[config.mk]
export PLATFORM = asap7
export DESIGN_NAME = demux1_4_stream_flat
export DESIGN_NICKNAME = d
export VERILOG_FILES = /design/src/rtl/demux1_4_stream_if.sv /design/src/rtl/demux1_4_stream.sv /design/src/flat_wrapper.sv
export SDC_FILE = /design/constraint.sdc
export NUM_CORES = 1
export LEC_CHECK = 0
export ABC_AREA = 0
export BUFFER_PORTS_ARGS = -buffer_cell BUFx4_ASAP7_75t_R
export CORE_ASPECT_RATIO = 0.7
export CORE_UTILIZATION = 54
export CORNER = TC
export CTS_BUF_LIST = BUFx16f_ASAP7_75t_R
export DETAILED_ROUTE_END_ITERATION = 10
export MAX_ROUTING_LAYER = M5
export PLACE_DENSITY = 0.81
export SLEW_MARGIN = 5
export SYNTH_ARGS = -nofsm -noshare
export SYNTH_HDL_FRONTEND = slang
export SYNTH_SLANG_ARGS = --single-unit
export TNS_END_PERCENT = 50
[constraint.sdc]
# times in ps, capacitances in fF
create_clock -name clk -period 440 [get_ports clk]
set_input_delay 22 -clock clk [delete_from_list [all_inputs] [get_ports clk]]
set_output_delay 22 -clock clk [all_outputs]
set_load 0.5 [all_outputs]
[src/rtl/demux1_4_stream_if.sv]
// Stream bundle for the 1-to-4 demultiplexer: one producer-side valid/ready
// input and four consumer-side channels with per-channel debug counters.
interface demux1_4_stream_if #(
    parameter int WIDTH = 4,
    parameter int CNT_W = 8
);
    logic [WIDTH-1:0]   in_data;
    logic [1:0]         in_sel;
    logic               in_valid;
    logic               in_ready;
    logic [WIDTH-1:0]   out0_data;
    logic [WIDTH-1:0]   out1_data;
    logic [WIDTH-1:0]   out2_data;
    logic [WIDTH-1:0]   out3_data;
    logic [3:0]         out_valid;
    logic [3:0]         out_ready;
    logic [4*CNT_W-1:0] dlv_cnt;

    // Demultiplexer side: takes the input stream, drives the four channels.
    modport slave (
        input  in_data, in_sel, in_valid, out_ready,
        output in_ready, out0_data, out1_data, out2_data, out3_data,
               out_valid, dlv_cnt
    );

    // Environment side: producer plus the four consumers.
    modport master (
        output in_data, in_sel, in_valid, out_ready,
        input  in_ready, out0_data, out1_data, out2_data, out3_data,
               out_valid, dlv_cnt
    );
endinterface

[src/rtl/demux1_4_stream.sv]
// Registered 1-to-4 stream demultiplexer. Each accepted word is steered by
// in_sel into a one-deep holding register for that channel; each channel
// counts its completed deliveries (wrapping) for debug.
module demux1_4_stream #(
    parameter int WIDTH = 4,
    parameter int CNT_W = 8
) (
    input  logic               clk,
    input  logic               rst_n,
    demux1_4_stream_if.slave   bus
);
    logic [3:0]         valid_q;
    logic [WIDTH-1:0]   data_q [4];
    logic [CNT_W-1:0]   cnt_q  [4];
    logic [3:0]         load;
    logic [3:0]         dlv;
    logic               ready;
    logic               acc;
    logic [4*CNT_W-1:0] cnt_flat;

    // Handshake decode: readiness looks only at the selected channel, so a
    // stalled consumer never blocks words bound for the other channels.
    always_comb begin
        // NOTE: every signal written here gets a default first, so no path leaves it unassigned and no latch is inferred.
        ready = 1'b0;
        acc   = 1'b0;
        load  = '0;
        dlv   = '0;
        ready = rst_n & (~valid_q[bus.in_sel] | bus.out_ready[bus.in_sel]);
        acc   = bus.in_valid & ready;
        for (int k = 0; k < 4; k++) begin
            load[k] = acc & (bus.in_sel == k[1:0]);
            dlv[k]  = valid_q[k] & bus.out_ready[k];
        end
    end

    // Channel registers and delivery counters; a load wins over a delivery,
    // which gives same-cycle replace when the consumer is taking the old word.
    always_ff @(posedge clk or negedge rst_n) begin
        if (!rst_n) begin
            valid_q <= '0;
            for (int k = 0; k < 4; k++) begin
                // NOTE: the data registers are reset too, because the channel outputs must read zero while in reset.
                data_q[k] <= '0;
                cnt_q[k]  <= '0;
            end
        end else begin
            for (int k = 0; k < 4; k++) begin
                // NOTE: non-blocking assignments so every channel samples this cycle's handshakes, not values updated earlier in the loop.
                if (load[k]) begin
                    data_q[k]  <= bus.in_data;
                    valid_q[k] <= 1'b1;
                end else if (dlv[k]) begin
                    valid_q[k] <= 1'b0;
                end
                if (dlv[k]) begin
                    cnt_q[k] <= cnt_q[k] + CNT_W'(1);
                end
            end
        end
    end

    // Pack the four counters, channel k at bits [k*CNT_W +: CNT_W].
    always_comb begin
        cnt_flat = '0;
        for (int k = 0; k < 4; k++) begin
            cnt_flat[k*CNT_W +: CNT_W] = cnt_q[k];
        end
    end

    assign bus.in_ready  = ready;
    assign bus.out_valid = valid_q;
    assign bus.out0_data = data_q[0];
    assign bus.out1_data = data_q[1];
    assign bus.out2_data = data_q[2];
    assign bus.out3_data = data_q[3];
    assign bus.dlv_cnt   = cnt_flat;
endmodule

[src/flat_wrapper.sv]
// flat-port wrapper written by rule: the top's interface ports become plain ports
module demux1_4_stream_flat 
#(
    parameter int WIDTH = 4,
    parameter int CNT_W = 8
)
  (clk, rst_n, bus_in_data, bus_in_sel, bus_in_valid, bus_out_ready, bus_in_ready, bus_out0_data, bus_out1_data, bus_out2_data, bus_out3_data, bus_out_valid, bus_dlv_cnt);
  demux1_4_stream_if #(.WIDTH(WIDTH), .CNT_W(CNT_W)) bus_i ();
  input  logic clk;
  input  logic rst_n;
  input wire logic [$bits(bus_i.in_data)-1:0] bus_in_data;
  input wire logic [$bits(bus_i.in_sel)-1:0] bus_in_sel;
  input wire logic [$bits(bus_i.in_valid)-1:0] bus_in_valid;
  input wire logic [$bits(bus_i.out_ready)-1:0] bus_out_ready;
  output wire logic [$bits(bus_i.in_ready)-1:0] bus_in_ready;
  output wire logic [$bits(bus_i.out0_data)-1:0] bus_out0_data;
  output wire logic [$bits(bus_i.out1_data)-1:0] bus_out1_data;
  output wire logic [$bits(bus_i.out2_data)-1:0] bus_out2_data;
  output wire logic [$bits(bus_i.out3_data)-1:0] bus_out3_data;
  output wire logic [$bits(bus_i.out_valid)-1:0] bus_out_valid;
  output wire logic [$bits(bus_i.dlv_cnt)-1:0] bus_dlv_cnt;
  assign bus_i.in_data = bus_in_data;
  assign bus_i.in_sel = bus_in_sel;
  assign bus_i.in_valid = bus_in_valid;
  assign bus_i.out_ready = bus_out_ready;
  assign bus_in_ready = bus_i.in_ready;
  assign bus_out0_data = bus_i.out0_data;
  assign bus_out1_data = bus_i.out1_data;
  assign bus_out2_data = bus_i.out2_data;
  assign bus_out3_data = bus_i.out3_data;
  assign bus_out_valid = bus_i.out_valid;
  assign bus_dlv_cnt = bus_i.dlv_cnt;
  demux1_4_stream #(.WIDTH(WIDTH), .CNT_W(CNT_W)) u_core (.clk(clk), .rst_n(rst_n), .bus(bus_i));
endmodule
# Yosys cells after proc, flatten, opt, wreduce, memory -nomap -nowiden
# Cells that the tools add are included.
dict set report totals {
  ff_bits 52
}
dict set report op_classes {
  addsub 4
  magnitude_cmp 1
  eq_ne 3
  n_mux 12
  bitwise_logic 12
  reduce_logical 5
}
# cell n
set op_table {}
lappend op_table {{adder 8 x 1 -> 8 bit (second input constant)} 4}
lappend op_table {{bitwise AND 1 bit} 10}
lappend op_table {{two-way mux 1 bit} 10}
lappend op_table {{nonzero test 2 bit} 4}
lappend op_table {{binary-select mux 1 bit (select 2 bit)} 2}
lappend op_table {{equality test 2 bit (second input constant)} 2}
lappend op_table {{< comparator 2 x 3 -> 1 bit (second input constant)} 1}
lappend op_table {{equality test 2 x 1 -> 1 bit (second input constant)} 1}
lappend op_table {{zero test 2 bit} 1}
lappend op_table {{NOT 1 bit} 1}
lappend op_table {{OR 1 bit} 1}

# Longest topological paths before layout
# Gate-level depths: netlist of the first run.
dict set report logic_depth {
  depth_word 8
  ltp_mapped 5
  mapped_depth_nobuf 4
}

# Least setup slack after synthesis of the first run
# No wires, ideal clock.
dict set report synth_path {
  path_type {reg2reg}
  start {reg u_core.cnt_q, in the netlist u_core.bus.dlv_cnt[2]}
  end {reg u_core.cnt_q, in the netlist u_core.bus.dlv_cnt[7]}
  setup_time_ps 23.9
  arrival_time_ps 206.9
  required_time_ps 416.1
  setup_slack_ps 209.1
  stages_incl_launch_ff 5
  path_cell_list {DFFASRHQNx1 OR3x1 OR5x1 OR3x1 XNOR2x1}
}
dict set report synth_between {
  elab_chain_len 1
}
# element line
set synth_lines {}
lappend synth_lines {{from (decl)} demux1_4_stream.sv:14} ;# logic [CNT_W-1:0] cnt_q [4];
lappend synth_lines {{from (signal, indexed assignment)} demux1_4_stream.sv:57} ;# cnt_q[k] <= cnt_q[k] + CNT_W'(1);
lappend synth_lines {{adder 8 x 1 -> 8 bit} demux1_4_stream.sv:57}
# Every way passes these cells.
# A chain may end at the register's enable or synchronous reset.

# Final worst setup path of the first run
dict set report layout_path {
  start {reg u_core.valid_q[0], in the netlist u_core.bus.out_valid[0]}
  end {out bus_in_ready}
}
dict set report layout_between {
  elab_chain_len 5
}
# element line
set layout_lines {}
lappend layout_lines {{from (decl)} demux1_4_stream.sv:12} ;# logic [3:0] valid_q;
lappend layout_lines {{from (signal assigned)} demux1_4_stream.sv:41} ;# valid_q <= '0;
lappend layout_lines {{from (signal, indexed assignment)} demux1_4_stream.sv:52} ;# valid_q[k] <= 1'b1;
lappend layout_lines {{from (signal, indexed assignment)} demux1_4_stream.sv:54} ;# valid_q[k] <= 1'b0;
lappend layout_lines {{binary-select mux 1 bit (select 2 bit)} demux1_4_stream.sv:29} ;# ready = rst_n & (~valid_q[bus.in_sel] | bus.out_ready[bus.in_sel]);
lappend layout_lines {{two-way mux 1 bit (not written as such)} demux1_4_stream.sv:29}
lappend layout_lines {{NOT 1 bit} demux1_4_stream.sv:29}
lappend layout_lines {{OR 1 bit} demux1_4_stream.sv:29}
lappend layout_lines {{bitwise AND 1 bit} demux1_4_stream.sv:29}
lappend layout_lines {{to (decl)} flat_wrapper.sv:15} ;# output wire logic [$bits(bus_i.in_ready)-1:0] bus_in_ready;
# Every way passes these cells. The select of a mux whose other input is x is not followed.

==> results of run 1 <==
==> sequential cells by signal, indices dropped and copies added, names as in the netlist <==
| signal | flops |
|---|---|
| u_core.bus.out1_data | 4 |
| u_core.bus.out_valid | 4 |
| u_core.bus.out0_data | 4 |
| u_core.bus.out3_data | 4 |
| u_core.bus.out2_data | 4 |
| u_core.bus.dlv_cnt | 32 |
==> layout make-up <==
| type | instances | area, sq um | share of cell area |
|---|---|---|---|
| multi-input combinational | 116 | 12.4 | 0.265 |
| tap | 48 | 1.40 | 0.0299 |
| sequential | 52 | 19.7 | 0.422 |
| inverter | 58 | 2.55 | 0.0546 |
| timing repair buffer | 65 | 6.63 | 0.142 |
| clock buffer | 5 | 1.60 | 0.0343 |
| tie | 52 | 2.27 | 0.0486 |
| clock inverter | 3 | 0.175 | 0.00374 |
==> stage by stage <==
stage                     instances  power [W]
after detailed placement        391   0.000370
after global routing            399   0.000514
after floorplan                 282   0.000290
after CTS                       399   0.000500
after global placement          391   0.000368
final                           399   0.000498
==> worst reg2reg max path: cells and delay by family, from the launching register on <==
| kind | cells | stage delay, ps |
|---|---|---|
| simple gates | 3 | 131 |
| flops | 1 | 64 |
| xor+xnor | 1 | 29 |
==> synth_stat cells <==
cell type and instances:
NOR3x1 1, TIEHIx1 1, INVx2 1, AND4x1 2, OR2x2 8, BUFx2 4, AND2x2 9, AO21x1 24
OA21x2 2, DFFASRHQNx1 52, NOR2x1 18, INVx1 57, XNOR2x1 4, OR5x1 6, OR4x1 3, OA211x2 2
OAI21x1 4, AND3x1 3, OR3x1 11, XNOR2x2 19
==> final timing paths <==
| kind | startpoint | endpoint | depth (start not counted) |
|---|---|---|---|
| worst min register to register | u_core.bus.dlv_cnt[15] | u_core.bus.dlv_cnt[15] | 2 |
| min in group clk | bus_in_data[1] | u_core.bus.out1_data[1] | 2 |
| max in group asynchronous | rst_n | u_core.bus.dlv_cnt[23] | 1 |
| worst min-delay path | rst_n | u_core.bus.dlv_cnt[30] | 1 |
| worst max-delay path | u_core.bus.out_valid[0] | bus_in_ready | 4 |
| worst max register to register | u_core.bus.out_valid[2] | u_core.bus.dlv_cnt[22] | 4 |
==> kinds of logic (layout without fill, tap and decap cells) <==
family	after synthesis	in the layout	synth area share
compound gates	32	32	0.0858
xor+xnor	23	23	0.107
buf+inv	62	131	0.0812
flops	52	52	0.563
other cells	1	52	0.00125
simple gates	61	61	0.162
==> power breakdown <==
group / total, W / internal [W] / switching [W]
combinational: 0.000159 / 0.000106 / 0.0000537
clock: 0.000131 / 0.0000805 / 0.0000507
sequential: 0.000207 / 0.000174 / 0.0000328
==> cell usage in the layout (no fill, tap or decap) <==
cell type	Yosys	layout
OA211x2	2	2
XNOR2x1	4	4
OR2x2	8	8
INVx3	0	1
AND3x1	3	3
OR5x1	6	6
BUFx4	0	65
XNOR2x2	19	19
OR4x1	3	3
OAI21x1	4	4
OA21x2	2	2
AND2x2	9	9
NOR3x1	1	1
DFFASRHQNx1	52	52
OR3x1	11	11
INVx1	57	58
NOR2x1	18	18
INVx2	1	2
TIEHIx1	1	52
AO21x1	24	24
AND4x1	2	2
BUFx16f	0	5
==> routing by layer <==
layer / up-vias / share of wire
M1: 887 / -
M2: 1249 / 0.40
M3: 139 / 0.47
M4: 41 / 0.087
M5: 0 / 0.043
M6: 0 / 0
M7: - / 0
==> results.toml, run 1 <==
[outcome]
status = "complete, but fails checks"
violations = "hold timing"

[detailed_routing]
dr.first_iter.drc_count = 70
ant_nets = 0
drt-pass1-iter-count = 2
wl_um = 598
wl_m4_um = 52
vias = 2316
vias_per_cell = 5.80
detail_route.wl_per_cell_um = 1.50
dr_wl_m3_um = 282
drc = 0
wl_m2_um = 237

[layout]
drive_gt1_frac = 0.322
fillCellCount = 332
post-route-util = 0.755
diodes = 0
syn2layout_area_growth_pct = 33.6
fin_nets = 363
final_area_sq_um = 46.8

[cts]
cts-root-buf = "BUFx16f"
cts_buffer_depth = 2
htree_levels = 2
path_clk_slew_ps = 11
cts_tree = "done"
postCtsSetupRepairBufs = 0
cts_hold_buf = 0
insertion_delay_ps = 41
cts_resized = 0
numCtsBuffers = 5
clock_sinks = 52

[logic_synthesis]
syn_inst = 231
netlist_area_sq_um = 35.0
synth_area_leaders = "DFFASRHQNx1 56%, XNOR2x2 8.7%, INVx1 7.1%, AO21x1 6.0%, NOR2x1 4.5%"
synth.largest_area_cell = "DFFASRHQNx1"
synth_top_area_share = 0.563
yosys_warnings = 1
ys_ff_latch = 52
ys_seq_area_frac = 0.563
avgSynthCellArea_sq_um = 0.152
ys_types = 20

[floorplanning]
core_sq_um = 61.9
num_rows = 24
die_h_um = 8.74
die_x_um = 11.6
start_util = 0.565
io_pins = 66
dieArea_sq_um = 102

[pwr]
powerDensity_nw_per_um2 = 10600
ir_drop_uv = 4050
leakagePower_nw = 31.3

[timing]
setup_viol = 0
hold_slack_ps = -2.11
drv_slew = 0
finalHoldViolCount = 4
fin_tns_setup_ps = 0
worst_slew_pin_slew_ps = 152
fmax_ghz = 3.88
relSlewSlack = 0.526
fin_ws_ps = 182
clock-skew-final_ps = 2.74
rsz0062_at_grt = "no"
period_minus_slack_ps = 258
final.period_utilization = 0.585

[job]
cap_violations = 0

[grt]
grt_use_total = 0.0972
use_m2 = 0.177
grt_most_used_layer = "M2"
grt_pass1_vias = 2200
grt_pass1_wl_um = 995
grt_util_m4 = 0.0271
grt_use_m3 = 0.139
overflow = 0
grt_max_degree = 56

[placed_design]
place.gp.congestion = 0.568
hpwl_um = 468
post_dp_cell_area_sq_um = 45.0
io_buffers = 65
dpl_worst_slack_ps = 187

[worst_setup_path]
worst_setup_path_end_kind = "output port"
critical_path.max_fanout = 6
arrival_ps = 236
cp_num_buf_inv = 1
critPathKind = "register to output port"
ff2ff_setup_slack_ps = 200
path_cells = "OR3x1 -> OA211x2 -> OA21x2 -> BUFx4"
setup.worst_path.start_class = "register"
slowest_stage = "DFFASRHQNx1"
worst-endpoint-required_ps = 418
slowest_delay_ps = 74
crit_family = "flip-flops"

[min_path]
hp-class = "input port to asynchronous set/reset pin"
Note: power is estimated with default switching activity, not from simulation.
==> run 2: changes to the inputs <==
Settings changed: CORE_UTILIZATION 54 to 49, PLACE_DENSITY 0.81 to 0.78.
Clock period 440 ps to 222 ps, I/O delays scaled along.
==> results.toml, run 2 (same netlist as run 1, synthesis figures left out) <==
[cts]
path_clk_slew_ps = 12
insertion_delay_ps = 41
cts-root-buf = "BUFx16f"
cts_tree = "done"
numCtsBuffers = 5
cts_hold_buf = 1
htree_levels = 2
cts_buffer_depth = 2
clock_sinks = 52

[layout]
fin_nets = 381
post-route-util = 0.716
drive_gt1_frac = 0.358
diodes = 0
syn2layout_area_growth_pct = 38.6
mostFrequentLayoutCell = "BUFx4"
largest_register_ffs = 32
most-common-layout-cells = "64 x BUFx4, 59 x INVx1, 52 x DFFASRHQNx1, 52 x TIEHIx1, 24 x AO21x1"
fillCellCount = 376
stdcell_count = 419

[floorplanning]
die_x_um = 12.1
dieArea_sq_um = 110
num_rows = 25
start_util = 0.516
io_pins = 66
core_sq_um = 67.8
die_h_um = 9.07

[detailed_routing]
vias_per_cell = 5.73
wl_um = 663
dr.first_iter.drc_count = 60
drt-pass1-iter-count = 4
vias = 2399
drc = 0
detail_route.wl_per_cell_um = 1.58
ant_nets = 0

[timing]
fin_tns_setup_ps = -12.1
period_minus_slack_ps = 233
worst_slew_pin_slew_ps = 127
final.period_utilization = 1.05
setup_viol = 4
fmax_ghz = 4.29
hold_slack_ps = -7.81
drv_slew = 0
fin_ws_ps = -10.9
finalHoldViolCount = 11
clock-skew-final_ps = 2.64
relSlewSlack = 0.604
rsz0062_at_grt = "yes"

[worst_setup_path]
arrival_ps = 222
worst-endpoint-required_ps = 211
critPathKind = "register to output port"
setup.worst_path.start_class = "register"
critical_path.max_fanout = 2
worst_setup_path_end_kind = "output port"

[outcome]
violations = "hold timing, setup timing"
status = "complete, but fails checks"

[grt]
grt_pass1_vias = 2398
grt_pass1_wl_um = 1080
grt_use_total = 0.101
grt_most_used_layer = "M2"
grt_use_m3 = 0.148
overflow = 0
grt_max_degree = 43
use_m2 = 0.178
grt_util_m4 = 0.0266

[placed_design]
hpwl_um = 519
io_buffers = 65
place.gp.congestion = 0.566
dp.cells = 405

[pwr]
leakagePower_nw = 34.1
powerDensity_nw_per_um2 = 20900
ir_drop_uv = 8350

[job]
cap_violations = 0

[min_path]
hp-class = "input port to asynchronous set/reset pin"
run 2: metal layers:
layer,part of all wire,wire [um],vias up
M1,-,-,922
M4,0.081,54,38
M3,0.46,305,155
M2,0.41,273,1284
M6,0,0,0
M5,0.044,29,0
M7,0,0,-
run 2: final timing paths:
check / from / endpoint / slack, ps / cells after the start
max in group asynchronous: rst_n / u_core.bus.dlv_cnt[2] / 137 / 3
min reg2reg: u_core.bus.dlv_cnt[15] / u_core.bus.dlv_cnt[15] / 65 / 2
max: u_core.bus.out_valid[2] / bus_in_ready / -11 / 5
min: rst_n / u_core.bus.out2_data[0] / -8 / 2
max reg2reg: u_core.bus.dlv_cnt[16] / u_core.bus.dlv_cnt[22] / -0.6 / 4
min in group clk: bus_in_data[3] / u_core.bus.out2_data[3] / 2 / 2
run 2: report_power, final:
group,internal (W),leakage (nW),switching (W)
sequential,0.000345,9.17,0.0000582
clock,0.000158,2.66,0.0000978
combinational,0.000232,22.2,0.000124
run 2: per-stage QoR:
stage | area (sq um) | hold WS, ps | setup WS, ps | power, W
2_1_floorplan | 37.2 | -10.1 | -0.0719 | 0.000575
3_3_place_gp | 46.1 | 18.1 | 1.01 | 0.000756
3_5_place_dp | 46.1 | 18.5 | -2.54 | 0.000761
4_1_cts | 48.2 | -7.93 | -11.5 | 0.00102
5_1_grt | 48.5 | -7.37 | -16.1 | 0.00105
6_report | 48.5 | -7.81 | -10.9 | 0.00102
run 2: what timing repair did:
action	4_1_cts	5_1_grt
endpoints found under the hold margin	11	11
resized for setup	2	2
cloned	0	0
endpoints found under the setup margin	3	14
pin swaps	4	6
setup buffers	3	2
run 2: worst max-delay path, cell delays in order, from the launching register on:
cell         delay (ps)
DFFASRHQNx1          59
BUFx3                23
OR2x2                24
OA211x2              31
OA21x2               26
BUFx6f               17
run 2: cell type report:
cell class	count	area (sq um)	area share
Multi-Input combinational cell	116	12.6	0.259
Tie cell	52	2.27	0.0469
Sequential cell	52	19.7	0.406
Clock inverter	3	0.146	0.00300
Inverter	58	2.55	0.0526
Clock buffer	5	1.60	0.0330
Tap cell	50	1.46	0.0300
Timing Repair Buffer	83	8.24	0.170
